[src/rtl/cpu_ctrl_pkg.sv]
// Shared definitions for the multi-cycle RV32I sequencing controller:
// state encoding, recognised opcodes, ALUOp selectors and error codes.
package cpu_ctrl_pkg;

    typedef enum logic [2:0] {
        S_FETCH  = 3'd0,
        S_DECODE = 3'd1,
        S_EXEC   = 3'd2,
        S_MEM    = 3'd3,
        S_WB     = 3'd4,
        S_HALT   = 3'd5
    } state_t;

    localparam logic [6:0] OP_RTYPE  = 7'b0110011;
    localparam logic [6:0] OP_IALU   = 7'b0010011;
    localparam logic [6:0] OP_LOAD   = 7'b0000011;
    localparam logic [6:0] OP_STORE  = 7'b0100011;
    localparam logic [6:0] OP_BRANCH = 7'b1100011;

    localparam logic [1:0] ALUOP_ADD   = 2'b00;
    localparam logic [1:0] ALUOP_SUB   = 2'b01;
    localparam logic [1:0] ALUOP_FUNCT = 2'b10;

    localparam logic [1:0] ERR_NONE    = 2'b00;
    localparam logic [1:0] ERR_ILLEGAL = 2'b01;
    localparam logic [1:0] ERR_TIMEOUT = 2'b10;

    // True for the opcodes this controller knows how to sequence.
    function automatic logic is_legal(input logic [6:0] op);
        return (op == OP_RTYPE) || (op == OP_IALU) || (op == OP_LOAD) ||
               (op == OP_STORE) || (op == OP_BRANCH);
    endfunction

endpackage

[src/rtl/mem_wait_timer.sv]
// Wait-state counter shared by the instruction fetch and data access phases.
// Counts cycles where a request is pending without ready; timeout is raised
// in the cycle that would bring the count to LIMIT. LIMIT = 0 never times out.
module mem_wait_timer #(
    parameter int LIMIT = 0
) (
    input  logic clk,
    input  logic reset,
    input  logic en,
    input  logic clr,
    output logic timeout
);

    localparam int CW = (LIMIT > 1) ? $clog2(LIMIT) : 1;

    logic [CW-1:0] count;

    // Stall count: cleared on ready or phase change, advanced while stalled.
    always_ff @(posedge clk or negedge reset) begin
        if (!reset) begin
            count <= '0;
        end else if (clr) begin
            count <= '0;
        end else if (en) begin
            count <= count + 1'b1;
        end
    end

    assign timeout = (LIMIT != 0) && en && (count == CW'(LIMIT - 1));

endmodule

[src/rtl/multicycle_ctrl.sv]
// Multi-cycle sequencing controller for the RV32I datapath.
// Walks each instruction through FETCH/DECODE/EXEC/MEM/WB with req/ready
// memory handshakes. Optional performance counters under `PERF_CNT_EN`.
module multicycle_ctrl
    import cpu_ctrl_pkg::*;
#(
    parameter int STALL_LIMIT = 0,
    parameter int PERF_W      = 32
) (
    input  logic        clk,
    input  logic        reset,
    input  logic        run,
    input  logic [6:0]  opcode,
    input  logic [2:0]  funct3,
    input  logic        zero,
    input  logic        imem_ready,
    input  logic        dmem_ready,
    output logic        imem_req,
    output logic        dmem_req,
    output logic        ir_write,
    output logic        pc_write,
    output logic        pc_sel,
    output logic        reg_write,
    output logic        mem_read,
    output logic        mem_write,
    output logic        mem_to_reg,
    output logic        alu_src,
    output logic [1:0]  alu_op,
    output logic        halted,
    output logic [1:0]  err
`ifdef PERF_CNT_EN
    ,
    output logic [PERF_W-1:0] cycle_cnt,
    output logic [PERF_W-1:0] instret_cnt
`endif
);

    state_t     state, state_nx;
    logic [6:0] opcode_q;
    logic [1:0] err_nx;
    logic       wait_en, wait_clr, timeout;
    logic       unused_funct3;

    // Only funct3[0] distinguishes BEQ from BNE; the other bits are not needed.
    assign unused_funct3 = ^funct3[2:1];

    assign wait_en  = ((state == S_FETCH) && run && !imem_ready) ||
                      ((state == S_MEM) && !dmem_ready);
    assign wait_clr = ((state == S_MEM) ? dmem_ready : imem_ready) || (state_nx != state);

    mem_wait_timer #(.LIMIT(STALL_LIMIT)) u_wait (
        .clk     (clk),
        .reset   (reset),
        .en      (wait_en),
        .clr     (wait_clr),
        .timeout (timeout)
    );

    // State and sticky error register.
    always_ff @(posedge clk or negedge reset) begin
        if (!reset) begin
            state <= S_FETCH;
            err   <= ERR_NONE;
        end else begin
            state <= state_nx;
            err   <= err_nx;
        end
    end

    // Capture the opcode while in DECODE so later phases see a stable copy.
    always_ff @(posedge clk or negedge reset) begin
        if (!reset) begin
            opcode_q <= '0;
        end else if (state == S_DECODE) begin
            opcode_q <= opcode;
        end
    end

    // Next-state and control decode; everything forced low while in reset.
    always_comb begin
        state_nx   = state;
        err_nx     = err;
        imem_req   = 1'b0;
        dmem_req   = 1'b0;
        ir_write   = 1'b0;
        pc_write   = 1'b0;
        pc_sel     = 1'b0;
        reg_write  = 1'b0;
        mem_read   = 1'b0;
        mem_write  = 1'b0;
        mem_to_reg = 1'b0;
        alu_src    = 1'b0;
        alu_op     = ALUOP_ADD;
        halted     = 1'b0;
        if (reset) begin
            case (state)
                S_FETCH: begin
                    if (run) begin
                        imem_req = 1'b1;
                        if (imem_ready) begin
                            ir_write = 1'b1;
                            pc_write = 1'b1;
                            state_nx = S_DECODE;
                        end else if (timeout) begin
                            err_nx   = ERR_TIMEOUT;
                            state_nx = S_HALT;
                        end
                    end
                end
                S_DECODE: begin
                    if (is_legal(opcode)) begin
                        state_nx = S_EXEC;
                    end else begin
                        err_nx   = ERR_ILLEGAL;
                        state_nx = S_HALT;
                    end
                end
                S_EXEC: begin
                    case (opcode_q)
                        OP_RTYPE: begin
                            alu_op   = ALUOP_FUNCT;
                            state_nx = S_WB;
                        end
                        OP_IALU: begin
                            alu_src  = 1'b1;
                            alu_op   = ALUOP_FUNCT;
                            state_nx = S_WB;
                        end
                        OP_LOAD, OP_STORE: begin
                            alu_src  = 1'b1;
                            alu_op   = ALUOP_ADD;
                            state_nx = S_MEM;
                        end
                        OP_BRANCH: begin
                            alu_op = ALUOP_SUB;
                            if (zero ^ funct3[0]) begin
                                pc_write = 1'b1;
                                pc_sel   = 1'b1;
                            end
                            state_nx = S_FETCH;
                        end
                        default: state_nx = S_FETCH;
                    endcase
                end
                S_MEM: begin
                    dmem_req  = 1'b1;
                    mem_read  = (opcode_q == OP_LOAD);
                    mem_write = (opcode_q == OP_STORE);
                    if (dmem_ready) begin
                        state_nx = (opcode_q == OP_LOAD) ? S_WB : S_FETCH;
                    end else if (timeout) begin
                        err_nx   = ERR_TIMEOUT;
                        state_nx = S_HALT;
                    end
                end
                S_WB: begin
                    reg_write  = 1'b1;
                    mem_to_reg = (opcode_q == OP_LOAD);
                    state_nx   = S_FETCH;
                end
                S_HALT: begin
                    halted = 1'b1;
                end
                default: state_nx = S_HALT;
            endcase
        end
    end

`ifdef PERF_CNT_EN
    // Cycle and retired-instruction counters; both wrap naturally.
    always_ff @(posedge clk or negedge reset) begin
        if (!reset) begin
            cycle_cnt   <= '0;
            instret_cnt <= '0;
        end else begin
            if (state != S_HALT) begin
                cycle_cnt <= cycle_cnt + 1'b1;
            end
            if ((state == S_EXEC || state == S_MEM || state == S_WB) && state_nx == S_FETCH) begin
                instret_cnt <= instret_cnt + 1'b1;
            end
        end
    end
`else
    localparam int unused_perf_w = PERF_W;
`endif

endmodule

[config.mk]
export PLATFORM = asap7
export DESIGN_NAME = multicycle_ctrl
export DESIGN_NICKNAME = d
export VERILOG_FILES = /design/src/rtl/cpu_ctrl_pkg.sv /design/src/rtl/mem_wait_timer.sv /design/src/rtl/multicycle_ctrl.sv
export SDC_FILE = /design/constraint.sdc
export NUM_CORES = 1
export LEC_CHECK = 0
export BUFFER_PORTS_ARGS = -buffer_cell BUFx2_ASAP7_75t_R
export CAP_MARGIN = 20
export CORE_UTILIZATION = 40
export CORNER = TC
export CTS_BUF_LIST = BUFx4_ASAP7_75t_R
export DETAILED_ROUTE_END_ITERATION = 16
export PLACE_DENSITY_LB_ADDON = 0.25
export SYNTH_ARGS = -nofsm -noshare
export SYNTH_HDL_FRONTEND = slang
export SYNTH_SLANG_ARGS = --single-unit
[constraint.sdc]
# times in ps, capacitances in fF
create_clock -name clk -period 410 [get_ports clk]
set_input_delay 123 -clock clk [delete_from_list [all_inputs] [get_ports clk]]
set_output_delay 123 -clock clk [all_outputs]
set_load 2 [all_outputs]
==> metrics.csv, run 1 <==
stage,metric,value,unit
status,status,"complete, no violations",
route,dr_total_vias,965,
setup_path,endpoint_kind,output pin,
route,dr.first_iter.drc_count,11,
global_routing,grt.overflow.total,0,
power,ir_drop,4.55,mV
setup_path,r2r_slack,126,ps
route,totalWireLength,222,um
sta,finalMaxSlewViolations,0,
setup_path,rr_startpoint,state[0],
global_routing,grt_max_degree,17,
setup_path,crit_path_frequent_cell,AND4x2,
route,first_pass_iters,2,
power,leakage,12.7,nW
sta,worstMarginPinSlew,132,ps
placement,dpl.hpwl,177,um
route,top_layer,M5,
yosys,ys_seq_area_share,36.3,%
layout,area_delta_synth_final,33.2,%
placement,place_area,14.6,um^2
route,dr_wl_m4,21,um
sta,rsz0062_at_grt,yes,
setup_path,critPathCapture,pc_write,
sta,hold_viol,0,
yosys,yosysTopAreaCellShare,36.3,%
yosys,synthTopCellsByCount,"INVx1 (12), AND3x1 (11), DFFASRHQNx1 (11)",
global_routing,grt_usage,5.41,%
route,drc,0,
floorplanning,die_h,7.36,um
power,power.density,11100,mW/mm^2
sta,skew,1.53,ps
route,wl_m3,104,um
clocking,cts_made_buffers,3,
layout,final_nets,150,
sta,period_share,98.3,%
layout,postLayoutCellArea,15.3,um^2
clocking,cts_root_buffer,BUFx4,
sta,fmaxAchievable,2480,MHz
setup_path,crit_required,287,ps
yosys,synth_area_per_cell,0.124,um^2
yosys,ys.flop_type,DFFASRHQNx1,
setup_path,timing.rr.end,err[0],
setup_path,crit_chain,"INVx1, AND4x2, AND4x2, AND4x2, OR2x6, BUFx6f",
setup_path,crit_fanout,3,
global_routing,grt_pass1_vias,896,
clocking,clk_pin_slew,16,ps
route,wl_per_cell,1.30,um
setup_path,reg2reg_depth,4,
floorplanning,num_rows,19,
sta,slew-limit-headroom,58.7,%
yosys,synth-simple-area-share,30.3,%
clocking,cts.sinks,11,
setup_path,cp.arrival,280,ps
yosys,yosys.area.top_type,DFFASRHQNx1,
floorplanning,coreArea,27.1,um^2
floorplanning,die_area,54.2,um^2
yosys,netlist_area,11.5,um^2
layout,antenna_cells,0,
clocking,cts.path.max_buffers,2,
setup_path,slowest_stage,DFFASRHQNx1,
layout,drive_above_1_share,42.9,%
placement,place_congestion,0.482,
yosys,yosys_warnings,1,
yosys,synthXorXnorAreaFrac,1.40,%
sta,finalCriticalPeriod,403,ps
floorplanning,die_w,7.36,um
floorplanning,io-pin-count,31,
route,postRouteAntennaNets,0,
floorplanning,start_util,42.3,%
yosys,ys_seq_elements,11,
clocking,cts_tree,done,
yosys,synth_comb_area_leader,simple AND/OR/NAND/NOR gates,
setup_path,worstSetupStartpointType,register,
clocking,cts_max_level,1,
yosys,synthDistinctLibCells,29,
yosys,synth_fa_ha_area_share,0,%
setup_path,critPathKind,reg -> out,
route,m2_length,81,um
clocking,insertion_delay,48,ps
hold_path,worstHoldPathType,in -> async,
setup_path,startpoint,opcode_q[0],
yosys,post-synth-top-count-cell,INVx1,
sta,holdWs,68.1,ps
setup_path,cpPeakStageDelay,64,ps
flow_run,drv_cap,0,
yosys,synthArstFlopShare,100,%
global_routing,grt_pass1_wl,365,um
yosys,ys_top_cells_by_area,"DFFASRHQNx1 (36%), AND3x1 (8.4%), AO21x1 (7.6%), NOR2x1 (7.6%), INVx1 (4.6%)",
yosys,synth-compound-area-share,19.4,%
route,viasPerCell,5.64,
sta,setup_viol,0,
placement,port-buffer-count,27,
yosys,postSynthCellCount,93,
-- layer usage --
metal / global-route usage (%) / vias up
M3: 10.2 / 54
M6: 0 / 0
M1: - / 380
M5: 2.55 / 0
M4: 2.66 / 20
M2: 11.4 / 511
M7: 0 / -
-- per-stage QoR --
| step | instances | setup TNS, ps | worst slack, ps | power [mW] | utilization [%] |
|---|---|---|---|---|---|
| 2_1_floorplan | 103 | 0 | 61.2 | 0.134 | - |
| 3_3_place_gp | 164 | 0 | 13.4 | 0.139 | 53.7 |
| 3_5_place_dp | 164 | 0 | 13.3 | 0.140 | 53.7 |
| 4_1_cts | 170 | 0 | 2.15 | 0.170 | 55.8 |
| 5_1_grt | 171 | -1.82 | -1.82 | 0.176 | 56.4 |
| 6_report | 171 | 0 | 7.14 | 0.170 | 56.4 |
-- kinds of logic after synthesis --
kind of cell,after synthesis
and+or+nand+nor,37
xor gates and xnor gates,1
other,2
DFF,11
AOI/OAI and AO/OA,21
buffers and inverters,21
-- critical path: cells and delay by family (launching register included) --
family,cells,cell delay (ps)
buf+inv,2,29
simple gates,4,139
flops,1,64
-- placed cells by master, fill, tap and decap left out --
master	Yosys	layout
AND4x1	2	2
AND2x2	5	5
TIEHIx1	1	11
OR2x6	1	1
AO21x1	10	10
OR4x1	1	1
INVx3	1	1
NAND2x1	1	1
AO32x1	1	1
TIELOx1	1	1
AOI21x1	1	1
AND4x2	3	3
NOR2x1	10	10
OA22x2	1	1
AO221x1	1	1
OA21x2	3	3
AND3x1	11	11
BUFx3	3	6
BUFx4	0	4
XOR2x2	1	1
BUFx2	2	26
OR2x2	1	1
OR3x1	1	1
INVx2	1	1
AND5x1	1	1
INVx1	12	12
AOI211x1	1	1
BUFx6f	2	1
DFFASRHQNx1	11	11
OA211x2	3	3
-- state kept, by name, indices dropped and copies added, names as in the netlist --
signal and cells:
state 3, opcode_q 7, err 1
-- what timing repair did --
item,4_1_cts,5_1_grt
pin swaps,0,3
setup buffers,2,1
hold buffers,0,0
hold endpoints to repair,0,0
resized for setup,0,3
setup endpoints to repair,1,1
-- power by group --
part / internal (mW) / switching, mW
clock: 0.0174 / 0.0106
sequential: 0.0495 / 0.0157
combinational: 0.0396 / 0.0370
-- area by class of cell --
type / instances / area, um^2
clock buffers: 4 / 0.408
inverters: 14 / 0.656
multi-input cells: 59 / 5.88
flip-flops and latches: 11 / 4.17
repair buffers: 33 / 2.57
fillers: 167 / 11.8
well taps: 38 / 1.11
tie cells: 12 / 0.525
-- worst min-delay path by stage --
stage / from / slack, ps / cells after the start / end
3_3_place_gp: err[0] / 72 / 2 / err[0]
3_5_place_dp: err[0] / 72 / 2 / err[0]
6_report: reset / 68 / 1 / state[2]
4_1_cts: reset / 68 / 1 / state[2]
2_1_floorplan: opcode_q[2] / 74 / 2 / opcode_q[2]
5_1_grt: reset / 69 / 1 / state[2]
Power figures use the tool's default switching activity.
==> run 2: changes to the inputs <==
==> constraint.sdc (replaced) <==
# times in ps, capacitances in fF
create_clock -name clk -period 430 [get_ports clk]
set_input_delay 129 -clock clk [delete_from_list [all_inputs] [get_ports clk]]
set_output_delay 129 -clock clk [all_outputs]
set_load 2 [all_outputs]
==> run 2 against run 1 <==
Non-clock buffer count fell by 4. Flip-flop and latch count did not move. Final cell count fell by 2.3%. First-iteration DRC count rose to 4.8 times the previous value. Global-route usage barely moved. Clock skew rose by 0.53 ps. Critical path type unchanged. Largest power group unchanged. Critical path depth did not move. Clock-buffer cell count did not move. Via count fell by 4.6%. Hold slack improved by 3.5 ps.
==> metrics.csv, run 2 (synthesized netlist as in run 1, its figures left out) <==
stage,metric,value,unit,change
sta,rsz0062_at_grt,no,,was yes
clocking,cts_tree,done,,unchanged
setup_path,worstSetupStartpointType,register,,unchanged
floorplanning,die_h,7.36,um,unchanged
hold_path,hp-start,err[0],,
setup_path,rr_startpoint,state[0],,unchanged
sta,slew-limit-headroom,59.4,%,was 58.7%
clocking,cts_max_level,1,,unchanged
global_routing,grt_max_degree,17,,unchanged
route,postRouteAntennaNets,0,,unchanged
setup_path,crit_path_frequent_cell,AND4x2,,unchanged
power,power.density,10600,mW/mm^2,was 11100 mW/mm^2
route,drc,0,,unchanged
clocking,cts_made_buffers,3,,unchanged
route,dr_total_vias,921,,was 965
sta,holdWs,71.6,ps,was 68.1 ps
setup_path,crit_fanout,4,,was 3
layout,drive_above_1_share,41.1,%,was 42.9%
clocking,cts_setup_buffers,0,,was 2
global_routing,grt_pass1_wl,359,um,was 365 um
power,p_comb_share,42.1,%,was 45.1%
layout,top_register,opcode_q,,unchanged
status,status,"complete, no violations",,unchanged
clocking,cts.sinks,11,,unchanged
setup_path,cpPeakStageDelay,67,ps,was 64 ps
floorplanning,io-pin-count,31,,unchanged
sta,skew,2.07,ps,was 1.53 ps
power,p_sw_share,37.8,%,was 37.3%
route,m2_length,79,um,was 81 um
layout,final_cell_mix,"BUFx2 (27), INVx1 (12), AND3x1 (11), DFFASRHQNx1 (11), TIEHIx1 (11)",,"was BUFx2 (26), INVx1 (12), AND3x1 (11), DFFASRHQNx1 (11), TIEHIx1 (11)"
route,viasPerCell,5.51,,was 5.64
route,dr.first_iter.drc_count,53,,was 11
floorplanning,start_util,42.3,%,unchanged
clocking,clk_pin_slew,15,ps,was 16 ps
setup_path,critPathBufInv,2,,unchanged
placement,place_congestion,0.486,,was 0.482
placement,port-buffer-count,27,,unchanged
sta,hold_viol,0,,unchanged
power,share_seq_of_total_power,40.8,%,was 38.4%
setup_path,startpoint,opcode_q[1],,was opcode_q[0]
global_routing,grt_pass1_vias,898,,was 896
route,wl_per_cell,1.29,um,was 1.30 um
clocking,insertion_delay,48,ps,about the same
clocking,cts_hold_buf,0,,unchanged
layout,antenna_cells,0,,unchanged
power,p_switching,59.5,uW,was 63.2 uW
layout,postLayoutCellArea,14.9,um^2,was 15.3 um^2
layout,area_delta_synth_final,29.6,%,was 33.2%
layout,reg_top3,"opcode_q x7, state x3, err x1",,unchanged
layout,utilization,54.8,%,was 56.4%
sta,finalCriticalPeriod,419,ps,
clocking,cts_resized,0,,unchanged
layout,largest_register_ffs,7,,unchanged
route,wl_m3,98,um,was 104 um
route,totalWireLength,216,um,was 222 um
power,fin_total_pwr,158,uW,was 170 uW
global_routing,grt.overflow.total,0,,unchanged
clocking,cts.path.max_buffers,2,,unchanged
sta,worstMarginPinSlew,130,ps,was 132 ps
floorplanning,num_rows,19,,unchanged
placement,place_area,14.5,um^2,was 14.6 um^2
power,ir_drop,3.83,mV,was 4.55 mV
setup_path,crit_chain,"INVx2, AND4x2, AND4x2, AND4x2, OR2x6, BUFx2",,"was INVx1, AND4x2, AND4x2, AND4x2, OR2x6, BUFx6f"
sta,period_share,97.5,%,
route,dr_wl_m4,19,um,was 21 um
setup_path,crit_required,301,ps,was 287 ps
sta,setup_viol,0,,unchanged
floorplanning,die_area,54.2,um^2,unchanged
layout,layout_commonest_cell,BUFx2,,unchanged
power,intPower,98.1,uW,was 106 uW
floorplanning,coreArea,27.1,um^2,unchanged
setup_path,cp.arrival,290,ps,was 280 ps
setup_path,slowest_stage,DFFASRHQNx1,,unchanged
layout,n_fill_cell,173,,was 167
flow_run,drv_cap,0,,unchanged
route,first_pass_iters,3,,was 2
clocking,cts_root_buffer,BUFx4,,unchanged
placement,dpl.hpwl,173,um,was 177 um
power,clock_power_share,17.1,%,was 16.5%
sta,finalMaxSlewViolations,0,,unchanged
sta,fmaxAchievable,2380,MHz,
floorplanning,die_w,7.36,um,unchanged
layout,final_nets,146,,was 150
setup_path,critPathKind,reg -> out,,unchanged
sta,finalSetupTns,0,ps,unchanged
setup_path,endpoint_kind,output pin,,unchanged
power,leakage,11.8,nW,was 12.7 nW
global_routing,grt_usage,5.42,%,was 5.41%
hold_path,worstHoldPathType,reg -> reg,,was in -> async
setup_path,critPathTopFamily,simple AND/OR/NAND/NOR gates,,unchanged
[run 2: power groups by stage]
stage          Clock [mW]  Sequential [mW]  Combinational [mW]
6_report           0.0269           0.0643              0.0664
4_1_cts            0.0272           0.0644              0.0667
5_1_grt            0.0281           0.0653              0.0706
3_5_place_dp            0           0.0650              0.0664
3_3_place_gp            0           0.0648              0.0659
2_1_floorplan           0           0.0567              0.0709
[run 2: worst register-to-register path: cells and delay by family, from the launching register on]
kind / cells / stage delay [ps]
flip-flops: 1 / 81
AO/OA/AOI/OAI: 1 / 42
AND/OR/NAND/NOR: 2 / 101
buffers and inverters: 1 / 39
[run 2: area by class of cell]
type / count / area (um^2) / area share (%)
multi-input combinational: 59 / 5.88 / 39.5
sequential: 11 / 4.17 / 28.0
timing repair buffer: 29 / 2.14 / 14.4
tap: 38 / 1.11 / 7.44
inverter: 14 / 0.656 / 4.41
tie: 12 / 0.525 / 3.53
clock buffer: 4 / 0.408 / 2.74
[run 2: layer usage]
layer  vias to the layer above  share of wire [%]  track usage (%)
M6                           0                  0                0
M2                         477                 37             11.1
M4                          22                8.8             2.98
M1                         372                  -                -
M3                          50                 45             9.55
M5                           0                8.3             3.37
M7                           -                  0                0
[run 2: path summary, 6_finish.rpt]
| path | end | slack, ps | cells after the start |
|---|---|---|---|
| setup / recovery | pc_write | 11 | 6 |
| hold / removal | err[0] | 72 | 2 |
| setup reg to reg | err[0] | 149 | 4 |
| hold reg to reg | err[0] | 72 | 2 |
| max in group asynchronous | opcode_q[1] | 313 | 2 |
| min in group asynchronous | state[0] | 101 | 2 |
[run 2: stage by stage]
stage               std cells  setup WS [ps]
global route              167           4.45
detailed placement        163           26.7
floorplan                 103           69.2
global placement          163           26.1
finish                    167           10.7
CTS                       167           9.82
==> run 3: changes to the inputs <==
--- a/config.mk
+++ b/config.mk
@@ -5,8 +5,10 @@
 export SDC_FILE = /design/constraint.sdc
 export NUM_CORES = 1
 export LEC_CHECK = 0
+export ABC_AREA = 1
 export BUFFER_PORTS_ARGS = -buffer_cell BUFx2_ASAP7_75t_R
 export CAP_MARGIN = 20
+export CORE_ASPECT_RATIO = 0.5
 export CORE_UTILIZATION = 40
 export CORNER = TC
 export CTS_BUF_LIST = BUFx4_ASAP7_75t_R
==> run 3 against run 2 <==
Critical path depth stayed put. Clock skew grew 0.26 ps. Flip-flop and latch count stayed put. Largest cell class unchanged.
==> metrics.csv, run 3 <==
stage,metric,value,unit,change
sta,period_share,94.3,%,was 97.5%
clocking,insertion_delay,49,ps,was 48 ps
layout,top_register,opcode_q,,unchanged
power,power.density,11600,mW/mm^2,was 10600 mW/mm^2
power,p_sw_share,46.4,%,was 37.8%
clocking,cts_setup_buffers,0,,unchanged
route,postRouteAntennaNets,0,,unchanged
layout,reg_top3,"opcode_q x7, state x3, err x1",,unchanged
layout,fin_cells,181,,was 167
setup_path,crit_chain,"INVx3, NOR3x1, NAND2x1, OR2x2, NOR2x1, BUFx2",,"was INVx2, AND4x2, AND4x2, AND4x2, OR2x6, BUFx2"
layout,utilization,54.8,%,about the same
yosys,yosysTopAreaCellShare,31.4,%,was 36.3%
hold_path,worstHoldPathType,reg -> reg,,unchanged
clocking,cts_made_buffers,3,,unchanged
floorplanning,die_w,10.2,um,was 7.36 um
clocking,cts_hold_buf,0,,unchanged
sta,setup_viol,0,,unchanged
route,first_pass_iters,1,,was 3
sta,finalMaxSlewViolations,0,,unchanged
setup_path,r2r_slack,140,ps,was 149 ps
setup_path,critPathKind,reg -> out,,unchanged
sta,skew,2.32,ps,was 2.07 ps
placement,port-buffer-count,27,,unchanged
global_routing,grt.overflow.total,0,,unchanged
yosys,netlist_area,13.3,um^2,was 11.5 um^2
setup_path,cpPeakStageDelay,85,ps,was 67 ps
layout,largest_register_ffs,7,,unchanged
setup_path,endpoint_kind,output pin,,unchanged
clocking,cts_tree,done,,unchanged
sta,slew-limit-headroom,71.6,%,was 59.4%
route,dr.first_iter.drc_count,0,,was 53
yosys,yosys.area.top_type,DFFASRHQNx1,,unchanged
yosys,synth_area_per_cell,0.119,um^2,was 0.124 um^2
global_routing,grt_pass1_wl,421,um,was 359 um
clocking,cts_resized,0,,unchanged
clocking,cts.sinks,11,,unchanged
layout,area_delta_synth_final,26.2,%,was 29.6%
yosys,yosys_warnings,1,,unchanged
yosys,ys.flop_type,DFFASRHQNx1,,unchanged
sta,worstMarginPinSlew,90.9,ps,was 130 ps
setup_path,startpoint,state[0],,was opcode_q[1]
floorplanning,start_util,43.4,%,was 42.3%
clocking,cts_root_buffer,BUFx4,,unchanged
setup_path,slowest_stage,DFFASRHQNx1,,unchanged
layout,final_cell_mix,"BUFx2 (27), INVx1 (16), NOR2x1 (14)",,"was BUFx2 (27), INVx1 (12), AND3x1 (11), DFFASRHQNx1 (11), TIEHIx1 (11)"
clocking,clk_pin_slew,17,ps,was 15 ps
route,viasPerCell,5.80,,was 5.51
sta,finalSetupTns,0,ps,unchanged
sta,fmaxAchievable,2470,MHz,was 2380 MHz
floorplanning,num_rows,14,,was 19
floorplanning,die_h,6.08,um,was 7.36 um
placement,placed_cells,175,,was 163
status,status,"complete, no violations",,unchanged
yosys,ys_top_cells_by_area,"DFFASRHQNx1 (31%), NOR2x1 (9.2%), NAND2x1 (7.2%), AND3x1 (6.6%), INVx1 (5.3%)",,"was DFFASRHQNx1 (36%), AND3x1 (8.4%), AO21x1 (7.6%), NOR2x1 (7.6%), INVx1 (4.6%)"
setup_path,rr_startpoint,state[2],,was state[0]
setup_path,crit_fanout,5,,was 4
power,leakage,12.5,nW,was 11.8 nW
layout,antenna_cells,0,,unchanged
yosys,synthDistinctLibCells,28,,was 29
setup_path,worstSetupStartpointType,register,,unchanged
global_routing,grt_max_degree,17,,unchanged
yosys,synthArstFlopShare,100,%,unchanged
clocking,cts.path.max_buffers,2,,unchanged
route,dr_total_vias,1050,,was 921
setup_path,reg2reg_depth,7,,was 4
setup_path,critPathCapture,pc_sel,,was pc_write
global_routing,grt_pass1_vias,974,,was 898
setup_path,cp.arrival,277,ps,was 290 ps
sta,rsz0062_at_grt,no,,unchanged
yosys,ys_seq_area_share,31.4,%,was 36.3%
power,intPower,104,uW,was 98.1 uW
yosys,postSynthCellCount,112,,was 93
power,share_seq_of_total_power,31.3,%,was 40.8%
floorplanning,die_area,61.7,um^2,was 54.2 um^2
yosys,post-synth-top-count-cell,INVx1,,unchanged
setup_path,crit_required,301,ps,about the same
route,drc,0,,unchanged
yosys,synthTopCellsByCount,"INVx1 (16), NOR2x1 (14), DFFASRHQNx1 (11), NAND2x1 (11), AND3x1 (10)",,"was INVx1 (12), AND3x1 (11), DFFASRHQNx1 (11)"
power,p_switching,90.5,uW,was 59.5 uW
route,totalWireLength,255,um,was 216 um
floorplanning,coreArea,30.6,um^2,was 27.1 um^2
global_routing,grt_usage,5.61,%,was 5.42%
power,p_comb_share,56.3,%,was 42.1%
route,wl_per_cell,1.41,um,was 1.29 um
power,clock_power_share,12.3,%,was 17.1%
yosys,ys_seq_elements,11,,unchanged
sta,finalCriticalPeriod,406,ps,was 419 ps
clocking,cts_max_level,1,,unchanged
power,ir_drop,2.67,mV,was 3.83 mV
layout,final_nets,170,,was 146
flow_run,drv_cap,0,,unchanged
sta,hold_viol,0,,unchanged
placement,dpl.hpwl,215,um,was 173 um
layout,drive_above_1_share,35.3,%,was 41.1%
layout,layout_commonest_cell,BUFx2,,unchanged
floorplanning,io-pin-count,31,,unchanged
setup_path,timing.rr.end,state[2],,was err[0]
placement,place_congestion,0.544,,was 0.486
run 3: power by group through the flow:
| stage | clock [mW] | combinational, mW | sequential [mW] |
|---|---|---|---|
| floorplan | 0 | 0.103 | 0.0584 |
| global placement | 0 | 0.102 | 0.0641 |
| detailed placement | 0 | 0.103 | 0.0645 |
| CTS | 0.0244 | 0.103 | 0.0637 |
| global route | 0.0259 | 0.115 | 0.0621 |
| finish | 0.0241 | 0.110 | 0.0610 |
run 3: area by class of cell:
type                    instances  area (um^2)
repair buffers                 31         2.32
clock buffers                   3        0.306
well taps                      28        0.816
inverters                      19        0.948
tie cells                      12        0.525
clock inverters                 1       0.0583
fillers                       189         13.8
flip-flops and latches         11         4.17
multi-input cells              76         7.64
run 3: logic make-up after synthesis:
group | after synthesis | synth area share (%)
AOI/OAI and AO/OA | 20 | 15.8
and+or+nand+nor | 55 | 40.5
other | 2 | 0.658
DFF | 11 | 31.4
buffers and inverters | 23 | 10.5
xor gates and xnor gates | 1 | 1.21
run 3: worst min path at each step:
stage               depth (start not counted)    from  endpoint
global placement                            1  err[0]    err[0]
detailed placement                          1  err[0]    err[0]
global route                                1  err[0]    err[0]
finish                                      1  err[0]    err[0]
CTS                                         1  err[0]    err[0]
floorplan                                   1  err[0]    err[0]
run 3: layer usage:
metal	wire length, um	global-route usage (%)	vias to the layer above
M7	0	0	-
M6	0	0	0
M5	14	2.23	0
M4	29	3.01	22
M3	113	10.3	58
M2	99	12.0	550
M1	-	-	420
run 3: metrics by stage:
stage / cell area (um^2) / hold WS [ps] / worst slack, ps / power (mW)
3_5_place_dp: 16.2 / 55.2 / 41.6 / 0.167
4_1_cts: 16.6 / 54.8 / 7.60 / 0.191
6_report: 16.8 / 54.6 / 24.4 / 0.195
3_3_place_gp: 16.2 / 55.2 / 43.1 / 0.166
2_1_floorplan: 13.7 / 53.7 / 71.3 / 0.161
5_1_grt: 16.8 / 57.1 / 12.1 / 0.203
run 3: critical path, delay by kind of cell (launching register included):
family	cells	cell delay, ps
flip-flops	1	85
AND/OR/NAND/NOR	4	98
buffers and inverters	2	45
